### config.mk
export PLATFORM = ihp-sg13g2
export DESIGN_NAME = gate_sequence_controller
export DESIGN_NICKNAME = d
export VERILOG_FILES = /design/src/rtl/gate_sequence_controller.sv
export SDC_FILE = /design/constraint.sdc
export NUM_CORES = 1
export LEC_CHECK = 0
export ABC_AREA = 1
export BUFFER_PORTS_ARGS = -buffer_cell sg13g2_buf_2
export CORE_UTILIZATION = 40
export DETAILED_ROUTE_END_ITERATION = 8
export GPL_ROUTABILITY_DRIVEN = 0
export PLACE_DENSITY_LB_ADDON = 0.15
export SYNTH_ARGS = -nofsm -noshare
export SYNTH_HDL_FRONTEND = slang
export SYNTH_SLANG_ARGS = --single-unit
### constraint.sdc
create_clock -name clk -period 2.15 [get_ports clk]
set_clock_uncertainty 0.2 [all_clocks]
set_input_delay 0.43 -clock clk [delete_from_list [all_inputs] [get_ports clk]]
set_output_delay 0.43 -clock clk [all_outputs]
set_load 0.005 [all_outputs]
### src/rtl/gate_sequence_controller.sv
// rtl/gate_sequence_controller.sv - folds a list of 2x2 complex gate matrices into one composite unitary
//
// Fetches N gates from a synchronous gate memory and drives the external 2x2
// complex matrix multiplier so that result = G[N-1] * ... * G[0].
// Matrices are packed as [row][col][re/im][18:0], 19-bit signed fixed point.
//
// Ports:
//   clk, reset        clock; synchronous active-high reset
//   start             begin a sequence (sampled only in IDLE)
//   base_addr         address of gate 0
//   gate_count        number of gates N (0..2^ADDR_W)
//   gate_rd_en        gate memory read strobe
//   gate_addr         gate memory address (base + index, wraps)
//   gate_data         gate matrix, valid the cycle after gate_rd_en
//   mul_a, mul_b      multiplier operands (gate, accumulator)
//   mul_ready         one-cycle multiplier start pulse
//   mul_r             multiplier result
//   mul_completed     multiplier completion
//   result            running / final accumulator
//   busy              high while a sequence is in flight
//   done              one-cycle completion pulse
//   error             multiplier timeout flag, held until next accepted start
module gate_sequence_controller #(
  parameter int ADDR_W    = 8,
  parameter int FRAC_BITS = 16,
  parameter int TIMEOUT   = 8
) (
  input  logic                                clk,
  input  logic                                reset,
  input  logic                                start,
  input  logic [ADDR_W-1:0]                   base_addr,
  input  logic [ADDR_W:0]                     gate_count,
  output logic                                gate_rd_en,
  output logic [ADDR_W-1:0]                   gate_addr,
  input  logic signed [0:1][0:1][0:1][18:0]   gate_data,
  output logic signed [0:1][0:1][0:1][18:0]   mul_a,
  output logic signed [0:1][0:1][0:1][18:0]   mul_b,
  output logic                                mul_ready,
  input  logic signed [0:1][0:1][0:1][18:0]   mul_r,
  input  logic                                mul_completed,
  output logic signed [0:1][0:1][0:1][18:0]   result,
  output logic                                busy,
  output logic                                done,
  output logic                                error
);

  typedef logic signed [0:1][0:1][0:1][18:0] mat_t;

  typedef enum logic [2:0] {
    IDLE,
    FETCH,
    LOAD,
    MUL,
    WAIT,
    DONE
  } state_t;

  localparam int TW = (TIMEOUT < 2) ? 1 : $clog2(TIMEOUT);
  localparam logic [TW-1:0] WAIT_LAST = TW'(TIMEOUT - 1);
  localparam logic [18:0] ONE = 19'(1 << FRAC_BITS);

  function automatic mat_t identity();
    mat_t m;
    m          = '0;
    m[0][0][0] = ONE;
    m[1][1][0] = ONE;
    return m;
  endfunction

  state_t            state;
  state_t            state_next;
  mat_t              acc;
  mat_t              gate_reg;
  logic [ADDR_W-1:0] base_q;
  logic [ADDR_W:0]   count_q;
  logic [ADDR_W:0]   index;
  logic [ADDR_W:0]   index_inc;
  logic [TW-1:0]     wait_cnt;
  logic              wait_expired;

  assign index_inc    = index + 1'b1;
  assign wait_expired = (wait_cnt == WAIT_LAST);

  always_ff @(posedge clk) begin
    if (reset) begin
      state <= IDLE;
    end else begin
      state <= state_next;
    end
  end

  always_comb begin
    state_next = state;
    case (state)
      IDLE: begin
        if (start) begin
          state_next = (gate_count == '0) ? DONE : FETCH;
        end
      end
      FETCH: state_next = LOAD;
      LOAD:  state_next = MUL;
      MUL:   state_next = WAIT;
      WAIT: begin
        // Completion wins over an expiring counter on the same cycle.
        if (mul_completed) begin
          state_next = (index_inc < count_q) ? FETCH : DONE;
        end else if (wait_expired) begin
          state_next = DONE;
        end
      end
      DONE:    state_next = IDLE;
      default: state_next = IDLE;
    endcase
  end

  always_ff @(posedge clk) begin
    if (reset) begin
      acc      <= identity();
      gate_reg <= '0;
      base_q   <= '0;
      count_q  <= '0;
      index    <= '0;
      wait_cnt <= '0;
      error    <= 1'b0;
    end else begin
      case (state)
        IDLE: begin
          if (start) begin
            base_q  <= base_addr;
            count_q <= gate_count;
            acc     <= identity();
            index   <= '0;
            error   <= 1'b0;
          end
        end
        LOAD: gate_reg <= gate_data;
        MUL:  wait_cnt <= '0;
        WAIT: begin
          if (mul_completed) begin
            acc   <= mul_r;
            index <= index_inc;
          end else if (wait_expired) begin
            error <= 1'b1;
          end else begin
            wait_cnt <= wait_cnt + 1'b1;
          end
        end
        default: ;
      endcase
    end
  end

  // Address wraps naturally at 2^ADDR_W because only the low index bits are added.
  assign gate_addr  = base_q + index[ADDR_W-1:0];
  assign gate_rd_en = (state == FETCH);
  assign mul_ready  = (state == MUL);

  // Operands are only presented while a multiply is in flight; gate_reg and
  // acc do not change between MUL and the completion edge, so they hold steady.
  assign mul_a = ((state == MUL) || (state == WAIT)) ? gate_reg : '0;
  assign mul_b = ((state == MUL) || (state == WAIT)) ? acc : '0;

  assign result = acc;
  assign busy   = (state == FETCH) || (state == LOAD) || (state == MUL) || (state == WAIT);
  assign done   = (state == DONE);

endmodule

### ihp-sg13g2_excerpts/config.mk
# Some lines of ihp-sg13g2/config.mk
# The design's config.mk overrides what is set with ?=.
export DONT_USE_CELLS += \
sg13g2_lgcp_1 \
sg13g2_sighold \
sg13g2_slgcp_1 \
sg13g2_dfrbp_2
export IO_PLACER_V ?= Metal2
export IO_PLACER_H ?= Metal3
export MIN_ROUTING_LAYER    ?= Metal2
export MAX_ROUTING_LAYER    ?= Metal5
### ihp-sg13g2_excerpts/tech.lef
# Some lines of ihp-sg13g2/lef/sg13g2_tech.lef
LAYER Metal2
  TYPE ROUTING ;
  DIRECTION VERTICAL ;
  PITCH 0.48 ;
  WIDTH 0.20 ;
END Metal2
LAYER Metal3
  TYPE ROUTING ;
  DIRECTION HORIZONTAL ;
  PITCH 0.42 ;
  WIDTH 0.20 ;
END Metal3
LAYER Metal4
  TYPE ROUTING ;
  DIRECTION VERTICAL ;
  PITCH 0.48 ;
  WIDTH 0.20 ;
END Metal4
LAYER Metal5
  TYPE ROUTING ;
  DIRECTION HORIZONTAL ;
  PITCH 0.42 ;
  WIDTH 0.20 ;
END Metal5
# Some lines of ihp-sg13g2/lef/sg13g2_stdcell.lef
SITE CoreSite
  CLASS CORE ;
  SIZE 0.48 BY 3.78 ;
END CoreSite
### ihp-sg13g2_excerpts/setRC.tcl
# Some lines of ihp-sg13g2/setRC.tcl
# kohm/um and pF/um, for estimates until the routed wires are extracted.
set_layer_rc -layer Metal2 -resistance 2.53519E-03 -capacitance 1.69121E-04
set_layer_rc -layer Metal3 -resistance 1.54329E-03 -capacitance 1.82832E-04
set_layer_rc -layer Metal4 -resistance 6.31424E-04 -capacitance 1.66454E-04
set_layer_rc -layer Metal5 -resistance 6.84051E-04 -capacitance 8.57431E-05
set_wire_rc -signal -resistance 2.07259E-03 -capacitance 1.73072E-04
set_wire_rc -clock -resistance 2.48603E-03 -capacitance 1.44812E-04
### ihp-sg13g2_excerpts/cells.lib
/* Parts of the Liberty data used for synthesis and timing (excerpt, values as in the source). It
   holds, for a selection of cell families, the type with the most total area after synthesis of run
   1. Some cells of the worst setup path after layout of run 1 are included. Some of that path's
   arcs have their delay table, in full. The other tables are samples, cut to their first index
   points. Other cells, attributes and tables are omitted. */
/* ihp-sg13g2/lib/sg13g2_stdcell_typ_1p20V_25C.lib */
library (sg13g2_stdcell_typ_1p20V_25C) {
  delay_model : table_lookup;
  capacitive_load_unit (1,pf);
  leakage_power_unit : "1pW";
  time_unit : "1ns";
  voltage_unit : "1V";
  nom_temperature : 25;
  nom_voltage : 1.2;
  operating_conditions (sg13g2_stdcell_typ_1p20V_25C) {
    process : 1;
    temperature : 25;
    voltage : 1.2;
  }
  power_lut_template (POWER_7x7ds1) {
    variable_1 : input_transition_time;
    variable_2 : total_output_net_capacitance;
  }
  lu_table_template (TIMING_DELAY_7x7ds1) {
    variable_1 : input_net_transition;
    variable_2 : total_output_net_capacitance;
  }
  power_lut_template (passive_POWER_7x1ds1) {
    variable_1 : input_transition_time;
  }
  cell (sg13g2_a21oi_1) {
    area : 9.072;
    cell_leakage_power : 114.477;
    pin (Y) {
      direction : "output";
      function : "!((A1*A2)+B1)";
      max_capacitance : 0.3;
    }
    pin (A1) {
      direction : "input";
      capacitance : 0.00301392;
      rise_capacitance : 0.00298592;
      fall_capacitance : 0.00304192;
    }
    pin (A2) {
      direction : "input";
      capacitance : 0.00304949;
      rise_capacitance : 0.00309582;
      fall_capacitance : 0.00300316;
    }
    pin (B1) {
      direction : "input";
      capacitance : 0.00287829;
      rise_capacitance : 0.0029488;
      fall_capacitance : 0.00280779;
    }
  }
  cell (sg13g2_dfrbpq_1) {
    area : 48.9888;
    cell_leakage_power : 510.516;
    pin (Q) {
      direction : "output";
      function : "IQ";
      max_capacitance : 0.3;
    }
    pin (CLK) {
      direction : "input";
      capacitance : 0.00276968;
      rise_capacitance : 0.00296935;
      fall_capacitance : 0.00253673;
      internal_power () {
        rise_power (passive_POWER_7x1ds1) {
          index_1 ("0.0186, 0.0966, 0.174");
          values ( \
            "0.0110468, 0.0106605, 0.0106869" \
          );
        }
      }
    }
    pin (D) {
      direction : "input";
      capacitance : 0.00141962;
      rise_capacitance : 0.00140953;
      fall_capacitance : 0.00142972;
    }
    pin (RESET_B) {
      direction : "input";
      capacitance : 0.00508666;
      rise_capacitance : 0.00509659;
      fall_capacitance : 0.00507838;
    }
    ff (IQ,IQN) {
      clear : "RESET_B'";
      clocked_on : "CLK";
      next_state : "D";
    }
  }
  cell (sg13g2_dfrbpq_2) {
    area : 50.8032;
    pin (Q) {
      direction : "output";
      function : "IQ";
      max_capacitance : 0.6;
      timing () {
        related_pin : "CLK";
        timing_sense : non_unate;
        timing_type : rising_edge;
        cell_rise (TIMING_DELAY_7x7ds1) {
          index_1 ("0.0186, 0.0966, 0.174, 0.3294, 0.6408, 1.263, 2.5074");
          index_2 ("0.001, 0.0468, 0.078, 0.1296, 0.216, 0.36, 0.6");
          values ( \
            "0.167479, 0.239245, 0.282804, 0.354412, 0.474129, 0.673521, 1.006", \
            "0.205028, 0.276785, 0.320311, 0.392013, 0.511729, 0.711206, 1.04357", \
            "0.230715, 0.302456, 0.345941, 0.417511, 0.537241, 0.736556, 1.0695", \
            "0.269105, 0.340814, 0.384362, 0.455974, 0.575667, 0.774967, 1.10725", \
            "0.3243, 0.396061, 0.439583, 0.511148, 0.630938, 0.830225, 1.16242", \
            "0.400433, 0.47233, 0.515871, 0.587529, 0.707205, 0.906748, 1.23883", \
            "0.502744, 0.575123, 0.618683, 0.690349, 0.810033, 1.00941, 1.34157" \
          );
        }
      }
    }
    pin (CLK) {
      direction : "input";
      capacitance : 0.00277906;
      rise_capacitance : 0.00297907;
      fall_capacitance : 0.00254571;
    }
    pin (D) {
      direction : "input";
      capacitance : 0.00142328;
      rise_capacitance : 0.00141333;
      fall_capacitance : 0.00143324;
    }
    pin (RESET_B) {
      direction : "input";
      capacitance : 0.00513072;
      rise_capacitance : 0.00514108;
      fall_capacitance : 0.00512209;
    }
    ff (IQ,IQN) {
      clear : "RESET_B'";
      clocked_on : "CLK";
      next_state : "D";
    }
  }
  cell (sg13g2_inv_1) {
    area : 5.4432;
    cell_leakage_power : 63.0032;
    pin (Y) {
      direction : "output";
      function : "!(A)";
      max_capacitance : 0.3;
    }
    pin (A) {
      direction : "input";
      capacitance : 0.00286745;
      rise_capacitance : 0.0029192;
      fall_capacitance : 0.00281571;
    }
  }
  cell (sg13g2_nand2_2) {
    area : 10.8864;
    pin (Y) {
      direction : "output";
      function : "!(A*B)";
      max_capacitance : 0.6;
      timing () {
        related_pin : "A";
        timing_sense : negative_unate;
        timing_type : combinational;
        cell_rise (TIMING_DELAY_7x7ds1) {
          index_1 ("0.0186, 0.0966, 0.174, 0.3294, 0.6408, 1.263, 2.5074");
          index_2 ("0.001, 0.0468, 0.078, 0.1296, 0.216, 0.36, 0.6");
          values ( \
            "0.0204448, 0.0866931, 0.130066, 0.201709, 0.321519, 0.521535, 0.854174", \
            "0.0389719, 0.129352, 0.17423, 0.246253, 0.366263, 0.566894, 0.898911", \
            "0.0479238, 0.162963, 0.213153, 0.287989, 0.408361, 0.608127, 0.94122", \
            "0.0586559, 0.215349, 0.278572, 0.365618, 0.493871, 0.696396, 1.0294", \
            "0.0700427, 0.290943, 0.376267, 0.490198, 0.644725, 0.866484, 1.20814", \
            "0.0791267, 0.387389, 0.510154, 0.665455, 0.870482, 1.14542, 1.53377", \
            "0.0791996, 0.503868, 0.678895, 0.90381, 1.19155, 1.56492, 2.05927" \
          );
        }
      }
    }
    pin (A) {
      direction : "input";
      capacitance : 0.00559162;
      rise_capacitance : 0.00568422;
      fall_capacitance : 0.00549903;
    }
    pin (B) {
      direction : "input";
      capacitance : 0.00571313;
      rise_capacitance : 0.00595231;
      fall_capacitance : 0.00547395;
    }
  }
  cell (sg13g2_nor2_1) {
    area : 7.2576;
    cell_leakage_power : 82.9235;
    pin (Y) {
      direction : "output";
      function : "!(A+B)";
      max_capacitance : 0.3;
      internal_power () {
        related_pin : "B";
        rise_power (POWER_7x7ds1) {
          index_1 ("0.0186, 0.0966");
          index_2 ("0.001, 0.0234");
          values ( \
            "0.00214703, 0.00254861", \
            "0.00206685, 0.00230515" \
          );
        }
      }
    }
    pin (A) {
      direction : "input";
      capacitance : 0.00304068;
      rise_capacitance : 0.00301218;
      fall_capacitance : 0.00306918;
    }
    pin (B) {
      direction : "input";
      capacitance : 0.00291906;
      rise_capacitance : 0.00299277;
      fall_capacitance : 0.00284534;
    }
  }
  cell (sg13g2_o21ai_1) {
    area : 9.072;
    cell_leakage_power : 126.64;
    pin (Y) {
      direction : "output";
      function : "!((A1+A2)*B1)";
      max_capacitance : 0.3;
    }
    pin (A1) {
      direction : "input";
      capacitance : 0.00337155;
      rise_capacitance : 0.00346418;
      fall_capacitance : 0.00327892;
    }
    pin (A2) {
      direction : "input";
      capacitance : 0.0033406;
      rise_capacitance : 0.00352754;
      fall_capacitance : 0.00315366;
    }
    pin (B1) {
      direction : "input";
      capacitance : 0.00320963;
      rise_capacitance : 0.00329962;
      fall_capacitance : 0.00311964;
    }
  }
}
Word-level counts from Yosys, hierarchy flattened:

Cells that the tools add are included.

* bits in registers: 337
* bits in latches: 0
* bits in writable memories: 0
* ROM bits: 0
* input bits: 325
* logic and storage cells: 72
* memories kept: 0

* add/sub/neg operators: 3
* $mul: 0
* div/mod/pow operators: 0
* order comparisons: 1
* equal/unequal tests: 12
* shift operators: 0
* muxes and demuxes: 21
* bitwise operators: 0
* reduce and logical (&&, ||, !) cells: 13

Operators with widths (count)
* two-way mux 152 bit: 4
* one-hot mux 152 bit (2 select lines): 1
* two-way mux 3 bit: 7
* two-way mux 9 bit: 2
* one-hot mux 9 bit (2 select lines): 1
* one-hot mux 3 bit (5 select lines): 1
* inequality test 2 bit (second input constant): 5
* adder 9 x 1 -> 9 bit (second input constant): 1
* == test 3 bit (second input constant): 3
* logical NOT 9 bit: 1
* less-than comparator 9 bit: 1
* adder 8 bit: 1
* == test 3 x 2 -> 1 bit (second input constant): 2
* one-hot mux 3 bit (2 select lines): 1
* AND reduction 3 bit: 2
* logical OR 1 bit: 4
* AND reduction 2 bit: 2
* AND reduction 4 bit: 1
* nonzero test 2 bit: 2
* adder 3 x 1 -> 3 bit (second input constant): 1
* == test 3 x 1 -> 1 bit (second input constant): 1
* logical NOT 3 bit: 1
* two-way mux 1 bit: 3
* inequality test 3 bit (second input constant): 1
* one-hot mux 1 bit (2 select lines): 1

Longest topological paths before layout:

Gate-level depths: netlist of run 1.

* depth in word-level cells: 5
* gate-level depth with buffers: 17

Worst setup path after synthesis of run 1:

Ideal clock, no wire load.

* path type: reg-to-output
* from: reg index[0]
* to: out gate_addr[7]
* arrival time: 1108 ps
* required time: 1520 ps
* slack: 412 ps
* cell stages (with the launch flop): 15
* path buffers: 1
* cell sequence: dfrbpq_1 -> buf_8 -> nand2_1 -> o21ai_1 -> nand2_1 -> o21ai_1 -> nand2_1 -> o21ai_1 -> nand2_1 -> nand2_1 -> nand2_1 -> nand2_1 -> nand2_1 -> nand2_1 -> xnor2_1

* cells in the longest elaborated chain, start to end: 1

Ends and longest elaborated chain
* start: declaration: RTL line 76 `logic [ADDR_W:0] index;`
* start signal: assignment: RTL line 141 `index <= index_inc;`
* adder 8 bit: RTL line 154 `assign gate_addr = base_q + index[ADDR_W-1:0];`
* end: declaration: RTL line 34 `output logic [ADDR_W-1:0] gate_addr,`

Every way passes these cells.

Worst setup path after layout of run 1:

* from: reg base_q[0]
* to: out gate_addr[6]

* cells in the longest elaborated chain, start to end: 1

Ends and longest elaborated chain
* start: declaration: RTL line 74 `logic [ADDR_W-1:0] base_q;`
* start signal: assignment: RTL line 129 `base_q <= base_addr;`
* adder 8 bit: RTL line 154

Every way passes these cells.

Cells and area after synthesis of run 1, for the excerpt's cell types:

Instances and area
* dfrbpq_1: count 337, total area 16509.2 um2
* nor2_1: count 319, total area 2315.2 um2
* a21oi_1: count 186, total area 1687.4 um2
* o21ai_1: count 180, total area 1633.0 um2
* inv_1: count 183, total area 996.1 um2
* nand2_2: count 1, total area 10.9 um2
* types not in the excerpt (19): count 565, total area 5433.8 um2
* total: count 1771, total area 28585.6 um2

Slew, load and delay along the final worst setup path of run 1:

Loads are pin plus wire capacitance. Wire resistance can move a delay away from a plain table lookup.

* path type: reg-to-output
* clock arrival at the launching flip-flop: 0.3264 ns

Arc by arc
* dfrbpq_2: pins CLK to Q, transitions rise to rise, wire delay to the input 0.0000 ns, slew at the input 0.0261 ns, fanout 3, load capacitance 0.0176 pF, cell delay 0.1971 ns
* nand2_2: pins A to Y, transitions rise to fall, wire delay to the input 0.0001 ns, slew at the input 0.0484 ns, fanout 2, load capacitance 0.0111 pF, cell delay 0.0597 ns
* o21ai_1: pins A1 to Y, transitions fall to rise, wire delay to the input 0.0001 ns, slew at the input 0.0482 ns, fanout 2, load capacitance 0.0094 pF, cell delay 0.1370 ns
* nand2_1: pins B to Y, transitions rise to fall, wire delay to the input 0.0001 ns, slew at the input 0.1251 ns, fanout 1, load capacitance 0.0070 pF, cell delay 0.0950 ns
* o21ai_1: pins B1 to Y, transitions fall to rise, wire delay to the input 0.0001 ns, slew at the input 0.0610 ns, fanout 2, load capacitance 0.0095 pF, cell delay 0.0725 ns
* nand2_1: pins A to Y, transitions rise to fall, wire delay to the input 0.0001 ns, slew at the input 0.1263 ns, fanout 1, load capacitance 0.0055 pF, cell delay 0.0822 ns
* o21ai_1: pins B1 to Y, transitions fall to rise, wire delay to the input 0.0001 ns, slew at the input 0.0597 ns, fanout 2, load capacitance 0.0100 pF, cell delay 0.0740 ns
* nand2_1: pins A to Y, transitions rise to fall, wire delay to the input 0.0001 ns, slew at the input 0.1311 ns, fanout 1, load capacitance 0.0075 pF, cell delay 0.0945 ns
* nand2_2: pins A to Y, transitions fall to rise, wire delay to the input 0.0001 ns, slew at the input 0.0708 ns, fanout 2, load capacitance 0.0117 pF, cell delay 0.0521 ns
* nand2_2: pins A to Y, transitions rise to fall, wire delay to the input 0.0000 ns, slew at the input 0.0456 ns, fanout 1, load capacitance 0.0079 pF, cell delay 0.0511 ns
* nand2_2: pins A to Y, transitions fall to rise, wire delay to the input 0.0001 ns, slew at the input 0.0466 ns, fanout 2, load capacitance 0.0107 pF, cell delay 0.0430 ns
* buf_2: pins A to X, transitions rise to rise, wire delay to the input 0.0001 ns, slew at the input 0.0421 ns, fanout 1, load capacitance 0.0062 pF, cell delay 0.0753 ns
* xor2_1: pins B to X, transitions rise to rise, wire delay to the input 0.0000 ns, slew at the input 0.0254 ns, fanout 1, load capacitance 0.0033 pF, cell delay 0.0906 ns
* buf_2: pins A to X, transitions rise to rise, wire delay to the input 0.0000 ns, slew at the input 0.0644 ns, fanout 1, load capacitance 0.0093 pF, cell delay 0.0908 ns

* arrival time: 1.5425 ns
* required time: 1.5200 ns
* slack: -0.0225 ns

==> reports/qor.yml, run 1 <==
clock_network:
  cts_made_buffers: 52
  htree_num_levels: 3
  clock_path_buffers: 3
  cts_tree: "done"
  cts.sinks: 337
  cts-root-buf: "buf_8"
  clkLatencyLatePin_ns: 0.33
  clkTransAtPathRegs_ns: 0.03
worst_hold_path:
  min_path_cells: 3
  whs_endpoint: "base_q[1]$_SDFFE_PP0P_"
  hp-class: "input port to flop"
  holdCritStartpoint: "base_addr[1]"
layout:
  antenna_cells: 0
  drive_above_1_share_pct: 30.5
  nFillCells: 3941
  area_delta_synth_final_pct: 45.0
  layout_commonest_cell: "buf_2"
  final_cells: 3061
  fin_nets: 3381
  layout_common_cells: "830 x buf_2, 337 x tiehi, 330 x dfrbpq_1"
placement:
  port_buffers: 793
  dp_cells: 2987
  preCtsSetupSlack_ns: 0.189
  dp_hpwl_microns: 74300
die:
  tap_cells: 0
  ios: 794
  start_util_pct: 40.5
  fp.dieH_microns: 302
  die_w_microns: 302
  core.rowCount: 70
  die-area_sq_um: 91400
  core_sq_um: 70600
drt:
  ant_nets: 0
  drt_wl_total_microns: 87300
  vias: 15700
  wl_metal2_microns: 42000
  drc_errors: 0
  wire_per_inst_microns: 28.5
  dr.pass1.iters: 5
  vias_per_cell: 5.14
  drtIter0Drc: 742
  wl_metal4_microns: 2460
  wl_metal3_microns: 42900
timing:
  worst_slack_ns: -0.0225
  layout_min_cycle_time_ns: 2.17
  drv_fanout: 0
  worstMarginPinSlew_ns: 0.314
  fmax_mhz: 460
  max-slew-margin-rel_pct: 87.5
  hold_ws_ns: 0.0727
  setup_violations: 2
  rsz0062_at_grt: "yes"
  min_period_over_period_pct: 101
  slew_viol_final: 0
  fin_setup_tns_ns: -0.0443
  hold_viol: 0
critical_path:
  cp_max_fo: 3
  r2r-end: "result[44]$_SDFFE_PP0P_"
  r2r-start: "state[1]$_SDFFE_PP0P_"
  path_class: "flop to primary output"
  critPathLaunchType: "flop"
  worst_setup_path_end_kind: "primary output"
  rrSetupSlack_ns: 0.34
  worstRegToRegCells: 10
  cp.required_ns: 1.52
  cp.arrival_ns: 1.54
power_and_ir_drop:
  ir_drop_v: 0.00895
  p_leak_uw: 2.06
  powerDensity_nw_per_um2: 456
logic_synthesis:
  ys_warn_count: 1
  avgSynthCellArea_sq_um: 16.1
  ys_seq_area_share_pct: 57.8
  synthTopCellsByArea: "dfrbpq_1 58%, nor2_1 8.1%, a21oi_1 5.9%"
  synthCells: 1771
  synth_top_area_share_pct: 57.8
  yosysTopAreaCell: "dfrbpq_1"
  ys_ff_latch: 337
  syn-cell-area_sq_um: 28600
  synth.distinct_cells: 25
run_status:
  violations: "setup timing"
  status: "finished with violations"
global_route:
  grt_pass1_wl_microns: 123000
  grt_usage_pct: 11.8
  grt_max_degree: 10
  grt_pass1_vias: 16300
  antenna_found_initial: 0
  grt_overflow_total: 0
run:
  max-cap-violations: 0
-- Yosys cell counts, drive strengths merged --
cell type,instances
a21oi,186
a22oi,152
buf,150
dfrbpq,337
inv,184
nand2,60
nand2b,7
nand3,6
nand3b,2
nand4,2
nor2,322
nor2b,156
nor3,5
nor4,1
o21ai,180
tiehi,1
xnor2,8
xor2,12
-- report_power, final --
group | internal (uW) | switching, uW
clock | 3600 | 1860
sequential | 9730 | 270
combinational | 1340 | 2110
-- critical path, cell delays in order, from the launching register on --
cell and delay [ns]:
dfrbpq_2 0.20, nand2_2 0.06, o21ai_1 0.14, nand2_1 0.10, o21ai_1 0.07, nand2_1 0.08, o21ai_1 0.07, nand2_1 0.09
nand2_2 0.05, nand2_2 0.05, nand2_2 0.04, buf_2 0.08, xor2_1 0.09, buf_2 0.09
-- worst max-delay path by stage --
stage          cells past startpoint              startpoint            to  slack, ns
3_5_place_dp                       9   state[1]$_SDFFE_PP0P_    mul_a[146]       0.19
6_report                          13  base_q[0]$_SDFFE_PP0P_  gate_addr[6]      -0.02
3_3_place_gp                       9   state[1]$_SDFFE_PP0P_    mul_a[146]       0.20
2_1_floorplan                     14   index[0]$_SDFFE_PP0P_  gate_addr[7]       0.41
5_1_grt                           14   index[0]$_SDFFE_PP0P_  gate_addr[7]      -0.16
4_1_cts                           10   state[0]$_SDFFE_PP0P_    mul_a[146]      0.002
-- metal layers --
metal,vias up,part of all wire [%],GRT usage [%]
Metal5,-,0,0
Metal3,317,49,20.9
Metal2,7122,48,26.5
Metal1,8301,-,-
Metal4,0,2.8,0.374
-- cell type report --
type / count / area, sq um / area share [%]
inverter: 184 / 1010 / 2.43
timing repair buffer: 1045 / 9300 / 22.4
tie: 337 / 2450 / 5.90
sequential: 337 / 16500 / 39.9
clock inverter: 1 / 5.44 / 0.0131
clock buffer: 58 / 2430 / 5.87
multi-input combinational: 1099 / 9740 / 23.5
-- cell families after synthesis --
kind of cell	after synthesis	share of synthesized area, %
xor+xnor	20	1.02
compound gates	518	17.4
buf+inv	334	8.35
other cells	1	0.0254
simple gates	561	15.5
flops	337	57.8
-- through the flow --
| step | total power [uW] | utilization (%) | area [sq um] |
|---|---|---|---|
| after floorplan | 12100 | - | 31000 |
| after global placement | 13300 | 54.9 | 38700 |
| after detailed placement | 13400 | 54.9 | 38800 |
| after CTS | 18900 | 58.6 | 41400 |
| after global routing | 19600 | 58.7 | 41500 |
| final | 18900 | 58.7 | 41500 |
-- repair_timing --
item,CTS,global route
pin swaps,3,6
resized for setup,24,33
hold buffers,0,0
setup buffers,18,4
setup endpoints to repair,240,243
No activity file was read; power rests on OpenSTA's default activity.
==> run 2: changes to the inputs <==
Settings changed: ABC_AREA 1 to default, CTS_CLUSTER_DIAMETER from default to 80.
==> run 2 against run 1 <==
Effect of this change:
- the flow now finishes without violations
- largest cell class unchanged
- synthesized cell count increased by 12%
- via count is 8.8% higher
- fmax grew 4.4%
- first-iteration DRC count up 11%
- critical path depth fell by 4
- sequential power decreased by 11%
- largest power group unchanged
- critical endpoint is now gate_addr[7]
- final area rose by 5.9%
- register-to-register slack improved by 0.04 ns
- die area is 6.1% higher
- combinational power fell by 65%
- setup slack better by 0.092 ns
- clock power rose by 2%
==> reports/qor.yml, run 2 <==
run_status:
  status: "finished clean"
layout:
  fin_nets: 3620  # +7.1%
  area_delta_synth_final_pct: 43.6
  fin_util_pct: 58.5  # -0.25 points
  antenna_cells: 0  # unchanged
  final_area_sq_um: 43900  # +5.9%
  drive_above_1_share_pct: 29.0  # -1.5 points
  nFillCells: 4122  # +4.6%
  layout_commonest_cell: "buf_2"
  layout_common_cells: "842 x buf_2, 502 x nand2_1, 344 x a21oi_1"
power_and_ir_drop:
  p_leak_uw: 2.20  # +7.1%
  ir_drop_v: 0.0141  # +58%
  powerDensity_nw_per_um2: 357  # -22%
drt:
  ant_nets: 0  # unchanged
  drtIter0Drc: 821  # +11%
  vias: 17100  # +8.8%
  drt_wl_total_microns: 95100  # +9.0%
  drc_errors: 0  # unchanged
  wire_per_inst_microns: 28.8  # +0.97%
  dr.pass1.iters: 6  # +1
  vias_per_cell: 5.18  # +0.83%
clock_network:
  ctsHoldBuffers: 0  # unchanged
  htree_num_levels: 3  # unchanged
  clkLatencyLatePin_ns: 0.34  # about the same
  cts_tree: "done"
  clock_path_buffers: 3  # unchanged
  clkTransAtPathRegs_ns: 0.03  # about the same
  cts-root-buf: "buf_8"
  cts_made_buffers: 53  # +1.9%
  cts.sinks: 337  # unchanged
logic_synthesis:
  synthTopCellsByCount: "504 x nand2_1, 344 x a21oi_1, 337 x dfrbpq_1, 312 x nor2b_1, 163 x nand3_1"
  avgSynthCellArea_sq_um: 15.4  # -4.8%
  synthTopCellsByArea: "dfrbpq_1 54%, nand2_1 12%, a21oi_1 10%"
  yosysTopAreaCell: "dfrbpq_1"
  syn-cell-area_sq_um: 30600  # +6.9%
  synth.distinct_cells: 31  # +24%
  ys_seq_area_share_pct: 54.0  # -3.7 points
  ys_warn_count: 1  # unchanged
  synthCells: 1988  # +12%
  ys.flop_type: "dfrbpq_1"
  yosys.cell_count.top_type: "nand2_1"
  ys_ff_latch: 337  # unchanged
  synth_top_area_share_pct: 54.0  # -3.7 points
timing:
  slew_viol_final: 0  # unchanged
  min_period_over_period_pct: 96.8  # -4.3 points
  setup_violations: 0  # -2
  drv_fanout: 0  # unchanged
  layout_min_cycle_time_ns: 2.08  # -0.0921 ns
  max-slew-margin-rel_pct: 85.0  # -2.5 points
  fmax_mhz: 481  # +4.4%
  hold_viol: 0  # unchanged
  rsz0062_at_grt: "yes"
  worstMarginPinSlew_ns: 0.377  # +0.0626 ns
  fin_setup_tns_ns: 0  # +0.0443 ns
  hold_ws_ns: 0.0555  # -0.0171 ns
die:
  start_util_pct: 40.7  # +0.21 points
  die-area_sq_um: 97000  # +6.1%
  fp.dieH_microns: 311  # +3.0%
  core.rowCount: 72  # +2.9%
  die_w_microns: 311  # +3.0%
  ios: 794  # unchanged
  tap_cells: 0  # unchanged
  core_sq_um: 75100  # +6.4%
placement:
  port_buffers: 793  # unchanged
  dpl-instance-area_sq_um: 41000  # +5.9%
  dp_hpwl_microns: 80000  # +7.7%
critical_path:
  cp.required_ns: 1.52  # about the same
  path_class: "flop to primary output"
  r2r-start: "state[1]$_SDFFE_PP0P_"
  path_delay_family: "compound AO/OA/AOI/OAI gates"
  cp_max_fo: 4  # +1
  path_buf_inv: 3  # +1
  path_depth: 9  # -4
  crit_slowest_cell: "dfrbpq_2"
  worstRegToRegCells: 9  # -1
  crit_end: "gate_addr[7]"
  critPathLaunchType: "flop"
  r2r-end: "result[92]$_SDFFE_PP0P_"
  cp_slowest_stage_delay_ns: 0.19  # about the same
  cp_cell_sequence: "buf_1 > a22oi_1 > o21ai_1 > a221oi_1 > buf_2 > nor3_1 > o21ai_1 > xnor2_1 > buf_2"
  worst_setup_path_end_kind: "primary output"
  cp.arrival_ns: 1.45  # -0.09 ns
  critPathLaunch: "index[2]$_SDFFE_PP0P_"
  rrSetupSlack_ns: 0.38  # +0.04 ns
global_route:
  grt_usage_pct: 12.3  # +0.46 points
  grt_overflow_total: 0  # unchanged
  grt_pass1_vias: 18000  # +10%
  grt_pass1_wl_microns: 137000  # +11%
  antenna_found_initial: 0  # unchanged
  grt_max_degree: 9  # -1
run:
  max-cap-violations: 0  # unchanged
worst_hold_path:
  hp-class: "input port to flop"
==> run 2: changes by cell type after synthesis, sizes merged, moves of 9 or more <==
cell   change
buf       +32
inv      -173
a22oi    -148
a21oi    +158
nor3       +9
nand2    +444
nor2     -297
o21ai    -157
nor2b    +156
nand3    +157
and2       +9
==> run 2: how the worst min path moves through the flow <==
stage / slack (ns) / depth (start not counted) / end / from
after detailed placement: 0.09 / 2 / gate_reg[136]$_SDFFE_PP0P_ / gate_reg[136]$_SDFFE_PP0P_
final: 0.06 / 3 / gate_reg[137]$_SDFFE_PP0P_ / gate_data[137]
after CTS: 0.02 / 3 / gate_reg[137]$_SDFFE_PP0P_ / gate_data[137]
after global placement: 0.08 / 2 / error$_SDFFE_PP0P_ / error$_SDFFE_PP0P_
after floorplan: 0.07 / 2 / error$_SDFFE_PP0P_ / error$_SDFFE_PP0P_
after global routing: 0.01 / 3 / base_q[2]$_SDFFE_PP0P_ / base_addr[2]
==> run 2: logic make-up after synthesis <==
kind of cell	synth area share [%]
simple gates	28.5
compound gates	11.6
flops	54.0
buf+inv	5.08
xor+xnor	0.855
other cells	0.0237
==> run 2: routing by layer <==
layer   track usage [%]  vias to the layer above  wire (microns)
Metal1                -                     9069               -
Metal2             27.5                     7808           46200
Metal3             21.6                      249           46800
Metal4            0.529                        0            2040
Metal5                0                        -               0
==> run 2: power by group <==
part / switching (uW) / internal, uW / total (uW)
combinational: 672 / 529 / 1200
sequential: 98.1 / 8800 / 8900
clock: 1930 / 3640 / 5570
==> run 2: tightest hold or removal path: stages <==
cell     delay [ns]
buf_2          0.06
nand2_1        0.03
a21oi_1        0.04
==> run 2: per-stage QoR <==
step | total power, uW | std cells | worst slack, ns
2_1_floorplan | 9580 | 2324 | 0.471
3_3_place_gp | 10100 | 3215 | 0.142
3_5_place_dp | 10100 | 3217 | -0.00530
4_1_cts | 15700 | 3289 | 0.00842
5_1_grt | 16100 | 3303 | -0.0510
6_report | 15700 | 3303 | 0.0696
==> run 2: area by class of cell <==
cell class	instances	area (sq um)	area share [%]
clock buffer	59	2460	5.60
clock inverter	4	25.4	0.0578
inverter	11	61.7	0.140
multi-input combinational	1457	12500	28.6
sequential	337	16500	37.6
tie	337	2450	5.57
timing repair buffer	1098	9840	22.4
==> run 2: repair_timing <==
item | CTS | global route
setup buffers | 9 | 14
pin swaps | 3 | 5
resized for setup | 23 | 41
endpoints found under the setup margin | 304 | 204
